==> src/rtl/sim_run_ctrl_pkg.sv <==
// Shared definitions for the simulation run controller: state encodings,
// the FSM state type and the release-counter sizing helper.
package sim_run_ctrl_pkg;

  localparam logic [2:0] ST_HOLD    = 3'd0;
  localparam logic [2:0] ST_RELEASE = 3'd1;
  localparam logic [2:0] ST_RUN     = 3'd2;
  localparam logic [2:0] ST_DONE    = 3'd3;
  localparam logic [2:0] ST_TIMEOUT = 3'd4;

  typedef enum logic [2:0] {
    S_HOLD    = ST_HOLD,
    S_RELEASE = ST_RELEASE,
    S_RUN     = ST_RUN,
    S_DONE    = ST_DONE,
    S_TIMEOUT = ST_TIMEOUT
  } run_state_e;

  // Bits needed to hold the last channel's release threshold.
  function automatic int rel_cnt_width(input int reset_cycles, input int num_dut,
                                       input int stagger);
    int span;
    span = reset_cycles + (num_dut - 1) * stagger;
    return (span < 1) ? 1 : $clog2(span + 1);
  endfunction

endpackage

==> src/rtl/sim_run_sat_counter.sv <==
// Saturating up-counter with synchronous clear, count enable and freeze.
// Stops at all ones instead of wrapping.
module sim_run_sat_counter #(
  parameter int W = 8
) (
  input  logic         clk,
  input  logic         clr,
  input  logic         en,
  input  logic         frz,
  output logic [W-1:0] q
);

  always_ff @(posedge clk) begin
    if (clr) begin
      q <= '0;
    end else if (en && !frz && (q != '1)) begin
      q <= q + W'(1);
    end
  end

endmodule

==> src/rtl/sim_run_ctrl.sv <==
// Run controller: staggered per-DUT reset release, run-cycle counting, halt
// capture and done/timeout termination. Halt timestamps need SIM_RUN_CTRL_STAMP_EN.
import sim_run_ctrl_pkg::*;

module sim_run_ctrl #(
  parameter int NUM_DUT        = 1,
  parameter int RESET_CYCLES   = 1,
  parameter int STAGGER        = 0,
  parameter int TIMEOUT_CYCLES = 1000,
  parameter int CNT_W          = 32
) (
  input  logic                     clk,
  input  logic                     reset,
  input  logic [NUM_DUT-1:0]       halt_i,
  output logic [NUM_DUT-1:0]       dut_reset_o,
  output logic                     running_o,
  output logic                     done_o,
  output logic                     timeout_o,
  output logic [CNT_W-1:0]         cycle_cnt_o,
  output logic [NUM_DUT-1:0]       halted_o,
  output logic [NUM_DUT*CNT_W-1:0] halt_cycle_o
);

  localparam int REL_W = rel_cnt_width(RESET_CYCLES, NUM_DUT, STAGGER);
  localparam logic [CNT_W:0] TO_LIM = (CNT_W+1)'(TIMEOUT_CYCLES);

  // Handshake-free block: halt_i is a level qualified by the channel's own
  // released reset; outputs are registered and change only on clk edges.
  run_state_e           state_q;
  logic [REL_W-1:0]     rel_q;
  logic [REL_W:0]       rel_nxt;
  logic [NUM_DUT-1:0]   rel_hit;
  logic [NUM_DUT-1:0]   halted_n;
  logic                 all_halted_n;
  logic                 to_hit;
  logic                 in_seq;
  logic                 run_en;
  logic                 run_frz;

  always_comb begin
    in_seq       = (state_q == S_HOLD) || (state_q == S_RELEASE);
    rel_nxt      = {1'b0, rel_q} + (REL_W+1)'(1);
    rel_hit      = '0;
    for (int i = 0; i < NUM_DUT; i++) begin
      rel_hit[i] = in_seq && (rel_nxt >= (REL_W+1)'(RESET_CYCLES + i * STAGGER));
    end
    // Channels still held in reset cannot report a halt.
    halted_n     = halted_o | (halt_i & ~dut_reset_o);
    all_halted_n = &halted_n;
    to_hit       = (({1'b0, cycle_cnt_o} + (CNT_W+1)'(1)) == TO_LIM);
    run_en       = (state_q == S_RUN) && !all_halted_n;
    run_frz      = (state_q == S_DONE) || (state_q == S_TIMEOUT);
  end

  sim_run_sat_counter #(.W(REL_W)) u_rel_cnt (
    .clk (clk),
    .clr (reset),
    .en  (in_seq),
    .frz (1'b0),
    .q   (rel_q)
  );

  sim_run_sat_counter #(.W(CNT_W)) u_run_cnt (
    .clk (clk),
    .clr (reset),
    .en  (run_en),
    .frz (run_frz),
    .q   (cycle_cnt_o)
  );

  always_ff @(posedge clk) begin
    if (reset) begin
      state_q     <= S_HOLD;
      dut_reset_o <= '1;
      halted_o    <= '0;
      running_o   <= 1'b0;
      done_o      <= 1'b0;
      timeout_o   <= 1'b0;
    end else begin
      case (state_q)
        S_HOLD, S_RELEASE: begin
          dut_reset_o <= dut_reset_o & ~rel_hit;
          halted_o    <= halted_n;
          if (rel_hit[NUM_DUT-1]) begin
            if (all_halted_n) begin
              state_q <= S_DONE;
              done_o  <= 1'b1;
            end else begin
              state_q   <= S_RUN;
              running_o <= 1'b1;
            end
          end else if (rel_hit[0]) begin
            state_q <= S_RELEASE;
          end
        end
        S_RUN: begin
          halted_o <= halted_n;
          // A final halt on the timeout edge still counts as done.
          if (all_halted_n) begin
            state_q   <= S_DONE;
            done_o    <= 1'b1;
            running_o <= 1'b0;
          end else if (to_hit) begin
            state_q   <= S_TIMEOUT;
            timeout_o <= 1'b1;
            running_o <= 1'b0;
          end
        end
        default: begin
          state_q <= state_q;
        end
      endcase
    end
  end

`ifdef SIM_RUN_CTRL_STAMP_EN
  logic [NUM_DUT*CNT_W-1:0] stamp_q;

  always_ff @(posedge clk) begin
    if (reset) begin
      stamp_q <= '0;
    end else if ((state_q == S_RELEASE) || (state_q == S_RUN)) begin
      for (int i = 0; i < NUM_DUT; i++) begin
        if (halted_n[i] && !halted_o[i]) begin
          stamp_q[i*CNT_W +: CNT_W] <= cycle_cnt_o;
        end
      end
    end
  end

  assign halt_cycle_o = stamp_q;
`else
  assign halt_cycle_o = '0;
`endif

endmodule

==> config.mk <==
export PLATFORM = asap7
export DESIGN_NAME = sim_run_ctrl
export DESIGN_NICKNAME = d
export VERILOG_FILES = /design/src/rtl/sim_run_ctrl_pkg.sv /design/src/rtl/sim_run_sat_counter.sv /design/src/rtl/sim_run_ctrl.sv
export SDC_FILE = /design/constraint.sdc
export NUM_CORES = 1
export LEC_CHECK = 0
export BUFFER_PORTS_ARGS = -buffer_cell BUFx2_ASAP7_75t_R
export CELL_PAD_IN_SITES_DETAIL_PLACEMENT = 0
export CELL_PAD_IN_SITES_GLOBAL_PLACEMENT = 1
export CORE_MARGIN = 2.5
export CORE_UTILIZATION = 44
export CORNER = BC
export DETAILED_ROUTE_END_ITERATION = 8
export GPL_TIMING_DRIVEN = 0
export PLACE_DENSITY_LB_ADDON = 0.25
export SLEW_MARGIN = 10
export SYNTH_ARGS = -nofsm -noshare
export SYNTH_HDL_FRONTEND = slang
export SYNTH_SLANG_ARGS = --single-unit
==> constraint.sdc <==
# times in ps, capacitances in fF
create_clock -name clk -period 670 [get_ports clk]
set_input_delay 33.5 -clock clk [delete_from_list [all_inputs] [get_ports clk]]
set_output_delay 33.5 -clock clk [all_outputs]
set_load 1 [all_outputs]
Yosys cells after proc, flatten, opt, wreduce, memory -nomap -nowiden:

Index checks and enable logic that the tools add are counted.

* register bits after elaboration: 41

* add/subtract/negate cells: 4
* order comparisons: 1
* eq/ne operators: 9
* reduce and logical (&&, ||, !) cells: 17
* bitwise operators: 7
* mux-type cells: 13

Operator list (count)
* adder 32 x 1 -> 33 bit, second input constant: 1
* == test 33 x 10 -> 1 bit, second input constant: 1
* adder 32 x 1 -> 32 bit, second input constant: 1
* inequality test 32 bit, second input constant: 1
* 2-to-1 mux 3 bit: 3
* 2-to-1 mux 1 bit: 7
* == test 3 x 2 -> 1 bit, second input constant: 2
* one-hot mux 3 bit (2 select lines): 1
* AND reduction 3 bit: 2
* logical AND 1 bit: 5
* inequality test 2 bit, second input constant: 2
* NOT 1 bit: 4
* one-hot mux 1 bit (2 select lines): 2
* AND reduction 4 bit: 1
* == test 3 x 1 -> 1 bit, second input constant: 1
* == test 3 bit, second input constant: 1
* logical NOT 3 bit: 1
* inequality test 3 bit, second input constant: 1
* OR reduction 3 bit: 1
* adder 1 x 1 -> 2 bit, second input constant: 1
* AND 1 bit: 2
* greater-or-equal comparator 2 x 1 -> 1 bit, second input constant: 1
* logical NOT 1 bit: 2
* logical OR 1 bit: 2
* 5 further kinds: 5

Longest topological paths before layout:

Gate-level depths: netlist of the first run.

* depth in word-level cells: 7
* gate-level depth with buffers: 10
* mapped depth without buffers: 7

Modules after synthesis:

A second synthesis of the first run with hierarchy kept.

* cell total of the unflattened synthesis: 374
* area, all modules: 43.813 µm²

Modules (own cells, without submodules)
* sim_run_sat_counter: instances 1, cells each 201, area an instance 25.296 µm²
* sim_run_ctrl: instances 1, cells each 173, area an instance 18.517 µm²

Worst setup path after synthesis of the first run:

OpenSTA, ideal clock, no wires.

* path kind: register -> register
* start point: reg u_run_cnt.q[18]
* end point: reg state_q[2]
* cell stages (with the launch flop): 8
* period minus slack after synthesis: 279.1 ps
* setup slack: 390.9 ps
* setup time: 15.1 ps
* arrival: 264.0 ps
* data required time: 654.9 ps
* cells stage by stage: DFFHQNx1 OR4x1 OR5x1 OR3x1 XNOR2x2 AND5x1 AND4x2 OA21x2

* cells in the longest elaborated chain, start to end: 4

RTL lines
* from (decl): line sim_run_sat_counter.sv:10 `output logic [W-1:0] q`
* from (signal assigned): line sim_run_sat_counter.sv:17 `q <= q + W'(1);`
* adder 32 x 1 -> 33 bit: line sim_run_ctrl.sv:50 `to_hit = (({1'b0, cycle_cnt_o} + (CNT_W+1)'(1)) == TO_LIM);`
* == test 33 x 10 -> 1 bit: line sim_run_ctrl.sv:50
* inequality test 3 bit (no source line)
* AND reduction 3 bit (no source line)
* to (signal assigned): line sim_run_ctrl.sv:110 `state_q <= state_q;`
* to (decl): line sim_run_ctrl.sv:29 `run_state_e state_q;`

No other way between the ends.
A chain may end at the register's enable or synchronous reset.

Final worst setup path of the first run:

* start point: reg u_run_cnt.q[18]
* end point: reg timeout_o

* cells in the longest elaborated chain, start to end: 3

RTL lines
* adder 32 x 1 -> 33 bit: line sim_run_ctrl.sv:50
* == test 33 x 10 -> 1 bit: line sim_run_ctrl.sv:50
* AND reduction 3 bit (no source line)
* to (signal assigned): line sim_run_ctrl.sv:78 `timeout_o <= 1'b0;`
* to (signal assigned): line sim_run_ctrl.sv:105 `timeout_o <= 1'b1;`
* to (decl): line sim_run_ctrl.sv:18 `output logic timeout_o,`

No other way between the ends.

==> results of run 1 <==
[cells in the final DEF, fill, tap and decap left out, types with 2 or more instances in the layout]
cell / count
OA211x2: 15
OR3x1: 23
DFFHQNx1: 40
INVx1: 41
OR2x2: 11
OA21x2: 9
AND2x2: 6
AOI21x1: 3
NAND2x1: 17
NOR3x1: 6
OR5x1: 6
TIELOx1: 32
NOR2x1: 5
BUFx24: 2
OR4x1: 14
BUFx2: 83
AO21x1: 13
OAI21x1: 9
AND5x1: 4
XNOR2x2: 10
AND3x1: 12
BUFx6f: 2
[area by class of cell]
cell class | count | share of cell area
Sequential cell | 40 | 0.269
Multi-Input combinational cell | 178 | 0.438
Inverter | 41 | 0.0413
Clock buffer | 8 | 0.0312
Buffer | 44 | 0.0820
Timing Repair Buffer | 38 | 0.0638
Tie cell | 32 | 0.0322
Tap cell | 64 | 0.0430
[state kept, by name, summed over array words and instances, names as in the netlist]
| signal | cells |
|---|---|
| done_o | 1 |
| u_run_cnt.q | 32 |
| running_o | 1 |
| timeout_o | 1 |
| halted_o | 1 |
| dut_reset_o | 1 |
| state_q | 3 |
[cell usage after synthesis (all sizes together)]
library cell	instances	area share
OAI21	9	0.029
AO221	1	0.0040
OA222	1	0.0049
DFFHQN	40	0.32
OA21	9	0.025
OA22	1	0.0040
AND4	2	0.0061
AOI22	1	0.0040
AO21	13	0.032
OR3	23	0.056
OAI22	1	0.0040
BUF	44	0.099
AND5	4	0.013
AND2	6	0.015
OA31	1	0.0061
NAND2	17	0.041
AOI211	1	0.0049
NOR3	6	0.027
XNOR2	11	0.049
TIELO	1	0.0012
AND3	13	0.032
OA211	15	0.049
OR2	12	0.030
INV	41	0.050
OR5	7	0.023
AOI21	3	0.0097
OR4	15	0.043
NOR2	6	0.016
[logic make-up after synthesis]
| group | after synthesis |
|---|---|
| and+or+nand+nor | 111 |
| buffers and inverters | 85 |
| AOI/OAI and AO/OA | 56 |
| DFF | 40 |
| xor gates and xnor gates | 11 |
| other | 1 |
[worst reg2reg max path: cells and delay by family (launching register included)]
family | cells | stage delay [ps]
flip-flops | 1 | 56
AND/OR/NAND/NOR | 5 | 191
AO/OA/AOI/OAI | 1 | 18
XOR/XNOR | 1 | 25
[worst paths after layout]
| kind | depth (start not counted) | endpoint | slack [ps] | from |
|---|---|---|---|---|
| worst max-delay path | 7 | timeout_o$_SDFFE_PP0P_ | 374 | u_run_cnt.q[18]$_SDFFE_PP0P_ |
| worst min-delay path | 2 | state_q[0]$_SDFFE_PP0P_ | 10 | reset |
| worst max register to register | 7 | timeout_o$_SDFFE_PP0P_ | 374 | u_run_cnt.q[18]$_SDFFE_PP0P_ |
| worst min register to register | 1 | done_o$_SDFFE_PP0P_ | 38 | done_o$_SDFFE_PP0P_ |
[layer usage]
metal,vias up,share of wire,global-route usage
M5,0,0.050,0.0176
M1,1133,-,-
M6,0,0,0
M4,43,0.13,0.0305
M7,-,0,0
M2,1418,0.38,0.112
M3,184,0.43,0.0946
[stage by stage]
| stage | instances | worst slack (ps) | utilization | hold WS, ps | cell area (um2) |
|---|---|---|---|---|---|
| after floorplan | 335 | 391 | - | 35.4 | 37.4 |
| after global placement | 437 | 377 | 0.543 | 36.6 | 42.0 |
| after detailed placement | 437 | 376 | 0.543 | 36.8 | 42.0 |
| after CTS | 445 | 378 | 0.560 | 9.39 | 43.4 |
| after global routing | 445 | 369 | 0.560 | 8.87 | 43.4 |
| final | 445 | 374 | 0.560 | 10.4 | 43.4 |
[power groups by stage]
stage	logic, mW	registers (mW)	clock network, mW
global placement	0.0355	0.104	0
finish	0.0356	0.100	0.0865
floorplan	0.0286	0.103	0
global route	0.0382	0.101	0.0897
detailed placement	0.0357	0.104	0
CTS	0.0357	0.100	0.0873
==> run metrics, run 1 <==
Int Power=about 0.17 mW; pin count of the biggest net entering global routing=14; post-CTS setup buffer count=0; CP max stage delay=56 ps; Row Count=32; final WL=858 um; HP Class=in -> reg; final setup TNS=0 ps; number of detailed-route iterations in the first pass=6; Longest Clk Path Bufs=2; largest fanout on the critical path=6; Worst Setup Start Kind=flip-flop; Reg clk slew, reported paths=31 ps; Hold Violations, Final=0; die width=14.1 um; synthesized area=roughly 36 um2; clock share of power=0.389; vias in the first global route=2546; Mapped Avg Cell Area=around 0.12 um2; status=finished clean; initial drt markers=a little over 90; Leak=between 20 and 30 nW; die footprint=between 150 and 200 um2; RSZ-0062 raised after global routing=no; P&R area growth vs syn=20.4%; remaining antenna violation count=0; Sw Share=0.252; number of synthesized register bits=40; CTS tree=built; Num CTS Buffers=5; share of cells above drive strength 1=0.394; period utilization=0.441; yosys warns=1; worst path arrival time=around 330 ps; CTS Hold Bufs=0; Slew HR=0.850; routed length per instance=1.93 um; Final nets=between 300 and 400; H-tree levels=2; max-slew violations=0; fill count=~480; buffers plus inverters on the worst setup path=0; Req. time, crit path=between 700 and 800 ps; Comb pwr share=0.160; max-cap viol count=0; GR Util All Layers=0.0519; Setup Viol. Count Final=0; WL M3=about 370 um; CP delay by family, top=simple AND/OR/NAND/NOR gates; crit path kind=reg -> reg; Vias=~2800; first-pass GRT wire length=between 1000 and 1500 um; GR Overflow Total=0; footprint of the multi-input gates=around 19 um2; M4 WL=~110 um; CTS Sinks=40; worst path cell trace=OR4x1 > OR5x1 > OR3x1 > XNOR2x2 > AND5x1 > AND4x2 > OA21x2; Chip Height=between 10 and 15 um; adder-cell share of the synthesized area=0; DRC Markers=0; clk root buf=BUFx2; Via-to-Cell Ratio=approximately 6.2; Inserted Diodes=0; Syn Inst Count=304; sequential area share after synthesis=0.323; Critical-path top delay cell=DFFHQNx1; area share of xor/xnor cells in the synthesized design=0.0493; CP Capture Type=flip-flop; M2 WL=about 330 um; main combinational cell family by area after synthesis=simple AND/OR/NAND/NOR gates; Placer Congestion=roughly 0.58; Power Density=5120 nW/um2; Flop pwr share=0.450; Post-DP HPWL=702 um; FF/Latch Area=about 12 um2; peak supply drop=between 1000 and 1500 uV; compound-gate portion of the synthesized area=0.176; CORE AREA=around 77 um2; Net Sw Power=around 0.056 mW; Final Skew=between 3 and 4 ps; simple-gate portion of the synthesized area=0.301; Resized Gates After CTS=0; io pins=72; Pwr Total=roughly 0.22 mW; Worst Max-Slew Pin Slew=around 48 ps; Starting Density=0.466; Max Freq=~3400 MHz; # port buffers=38; Netlist cell types=38; post-route minimum period=between 200 and 300 ps; worst skew pair latency=~41 ps
Power figures use the tool's default switching activity.
==> inputs of run 2 (changes only) <==
Settings changed: ABC_AREA from default to 1, CORE_UTILIZATION 44 to 43.
Clock period 670 ps to 280 ps, I/O delays scaled along.
==> run 2 against run 1 <==
Sequential power increased to 4.7 times the previous value. Clock-buffer cell count decreased by 1. Critical endpoint is now state_q[1]$_SDFFE_PP0P_. Critical path depth increased by 5. Global-route usage increased by 0.17 points. Largest power group is now combinational cells. Power increased to 5.7 times the previous value. Final cell count increased by 22%.
==> run metrics, run 2 <==
CORE AREA=101 um2 (+31%); Power Density=24400 nW/um2 (+380%); synthesized area=45.1 um2 (+25%); routed length per instance=1.83 um (-4.8%); Cell Count, Final, Fillers Out=545 (+22%); GR Util All Layers=0.0536 (+0.00165); commonest non-fill, non-tap cells in the layout=BUFx2 (83), INVx1 (54), NAND2x1 (47), NOR2x1 (45), DFFHQNx1 (40); post-route minimum period=264 ps (-31.6 ps); Pwr Total=1.27 mW (+470%); Leak=30.6 nW (+8.6%); Final nets=474 (+24%); commonest non-fill, non-tap cell in the layout=BUFx2; DRC Markers=0 (unchanged); remaining antenna violation count=0 (unchanged); # port buffers=39 (+2.6%); Longest Clk Path Bufs=2 (unchanged); CTS tree=built; Starting Density=0.445 (-0.0209); most frequent cell on the critical path=NOR2x2; PnR worst setup slack=16.0 ps (-358 ps); Synth Flop Type=DFFHQNx1; sequential area share after synthesis=0.259 (-0.0648); Most flops, register=u_run_cnt.q; number of synthesized register bits=40 (unchanged); Max Freq=3790 MHz (+12%); Slew HR=0.825 (-0.0247); RSZ-0062 raised after global routing=no; Final Skew=4.98 ps (+1.02 ps); CP max stage delay=61 ps (+5 ps); Setup Slack @ Placement=19.4 ps (-357 ps); HP Class=in -> reg; Req. time, crit path=309 ps (-396 ps); top flop regs=u_run_cnt.q (32), state_q (3); die width=15.2 um (+8.5%); asr flop ratio synth=0 (unchanged); Reg clk slew, reported paths=27 ps (-4 ps); Largest register FFs=32 (unchanged); Netlist cell types=28 (-26%); design area=52.2 um2 (+20%); Post-DP HPWL=837 um (+19%); worst skew pair latency=41 ps (about the same); Via-to-Cell Ratio=5.79 (-7.2%); first-pass GRT wire length=1580 um (+19%); GR Overflow Total=0 (unchanged); number of detailed-route iterations in the first pass=2 (-4); WHS=5.11 ps (-5.29 ps); yosys warns=1 (unchanged); period utilization=0.943 (+0.502); Resized Gates After CTS=0 (unchanged); Chip Height=15.2 um (+8.5%); fill count=602 (+25%); Layout Utilization=0.515 (-0.0458); P&R area growth vs syn=15.7%; DP Cell Count=537 (+23%); Worst Setup Start Kind=flip-flop; Row Count=37 (+16%); Vias=3158 (+14%); Worst Max-Slew Pin Slew=55.9 ps (+7.91 ps); largest fanout on the critical path=7 (+1); crit path kind=reg -> reg; DP Area=51.5 um2 (+22%); FF/Latch Area=11.7 um2 (unchanged); pin count of the biggest net entering global routing=12 (-2); Critical-path top delay cell=DFFHQNx1; footprint of the multi-input gates=27.5 um2 (+45%); die footprint=232 um2 (+18%); final WL=1000 um (+17%); status=finished clean; max-slew violations=0 (unchanged); share of cells above drive strength 1=0.342 (-0.0519); clk root buf=BUFx2; Mapped Avg Cell Area=0.115 um2 (-3.3%); Hold Violations, Final=0 (unchanged); worst path arrival time=293 ps (-38 ps); Inserted Diodes=0 (unchanged); Setup Viol. Count Final=0 (unchanged); peak supply drop=7090 uV (+500%); top post-synthesis cells by area=DFFHQNx1 (26%), NAND2x1 (9.1%), NOR2x1 (8.7%); initial drt markers=43 (-53%); worst path cell trace=NOR2x2 > NAND2x2 > NOR2x2 > NAND2x2 > XOR2x1 > NAND2x1 > NOR2x1 > NAND3x1 > NOR2x2 > AOI21x1 > OAI21x1 > AOI21x1; final setup TNS=0 ps (unchanged); commonest cells in the netlist=INVx1 (54), NAND2x1 (47), NOR2x1 (45); cell taking the most area after synthesis=DFFHQNx1; CP delay by family, top=simple AND/OR/NAND/NOR gates; most frequent cell after synthesis=INVx1; buffers plus inverters on the worst setup path=0 (unchanged); Placer Congestion=0.547 (-5.8%); H-tree levels=2 (unchanged); CTS Sinks=40 (unchanged); top cell type's share of synthesized area=0.259 (-0.0648); CP Capture Type=flip-flop; vias in the first global route=3000 (+18%); Num CTS Buffers=5 (unchanged); max-cap viol count=0 (unchanged); Syn Inst Count=393 (+29%); io pins=72 (unchanged)
[run 2: worst register-to-register path: stages (launching register included)]
cell      delay (ps)
DFFHQNx1          61
NOR2x2            22
NAND2x2           15
NOR2x2            22
NAND2x2           31
XOR2x1            15
NAND2x1           12
NOR2x1            11
NAND3x1           15
NOR2x2            15
AOI21x1           16
OAI21x1           10
AOI21x1           10
[run 2: what timing repair did]
item,CTS,global route
hold endpoints to repair,3,0
hold buffers,1,0
setup buffers,0,0
[run 2: power breakdown]
part	internal, mW	switching, mW	leakage, nW
Combinational	0.305	0.376	23.6
Clock	0.0529	0.0724	0.489
Sequential	0.358	0.109	6.50
Total	0.716	0.558	30.6
[run 2: cell families (layout without fill, tap and decap cells)]
logic type | count (synthesis) | after routing | share of synthesized area
AOI/OAI and AO/OA | 93 | 93 | 0.224
DFF | 40 | 40 | 0.259
and+or+nand+nor | 146 | 146 | 0.338
buffers and inverters | 100 | 147 | 0.132
other | 1 | 32 | 0.000970
xor gates and xnor gates | 13 | 13 | 0.0472
[run 2: final cells by class]
type / count / share of cell area
buffer: 43 / 0.0651
clock buffer: 7 / 0.0128
inverter: 57 / 0.0486
multi-input combinational: 252 / 0.526
sequential: 40 / 0.223
tap: 74 / 0.0413
tie: 32 / 0.0268
timing repair buffer: 40 / 0.0559
[run 2: final timing paths]
check | from | to | slack [ps] | cells after the start
worst max-delay path | u_run_cnt.q[6]$_SDFFE_PP0P_ | state_q[1]$_SDFFE_PP0P_ | 16 | 12
worst min-delay path | reset | u_run_cnt.q[9]$_SDFFE_PP0P_ | 5 | 4
worst max register to register | u_run_cnt.q[6]$_SDFFE_PP0P_ | state_q[1]$_SDFFE_PP0P_ | 16 | 12
worst min register to register | dut_reset_o$_SDFFE_PP1P_ | dut_reset_o$_SDFFE_PP1P_ | 38 | 1
[run 2: layer usage]
layer  global-route usage  wire length (um)
M7                      0                 0
M6                      0                 0
M5                 0.0172                50
M4                 0.0271               106
M3                  0.107               477
M2                  0.109               365
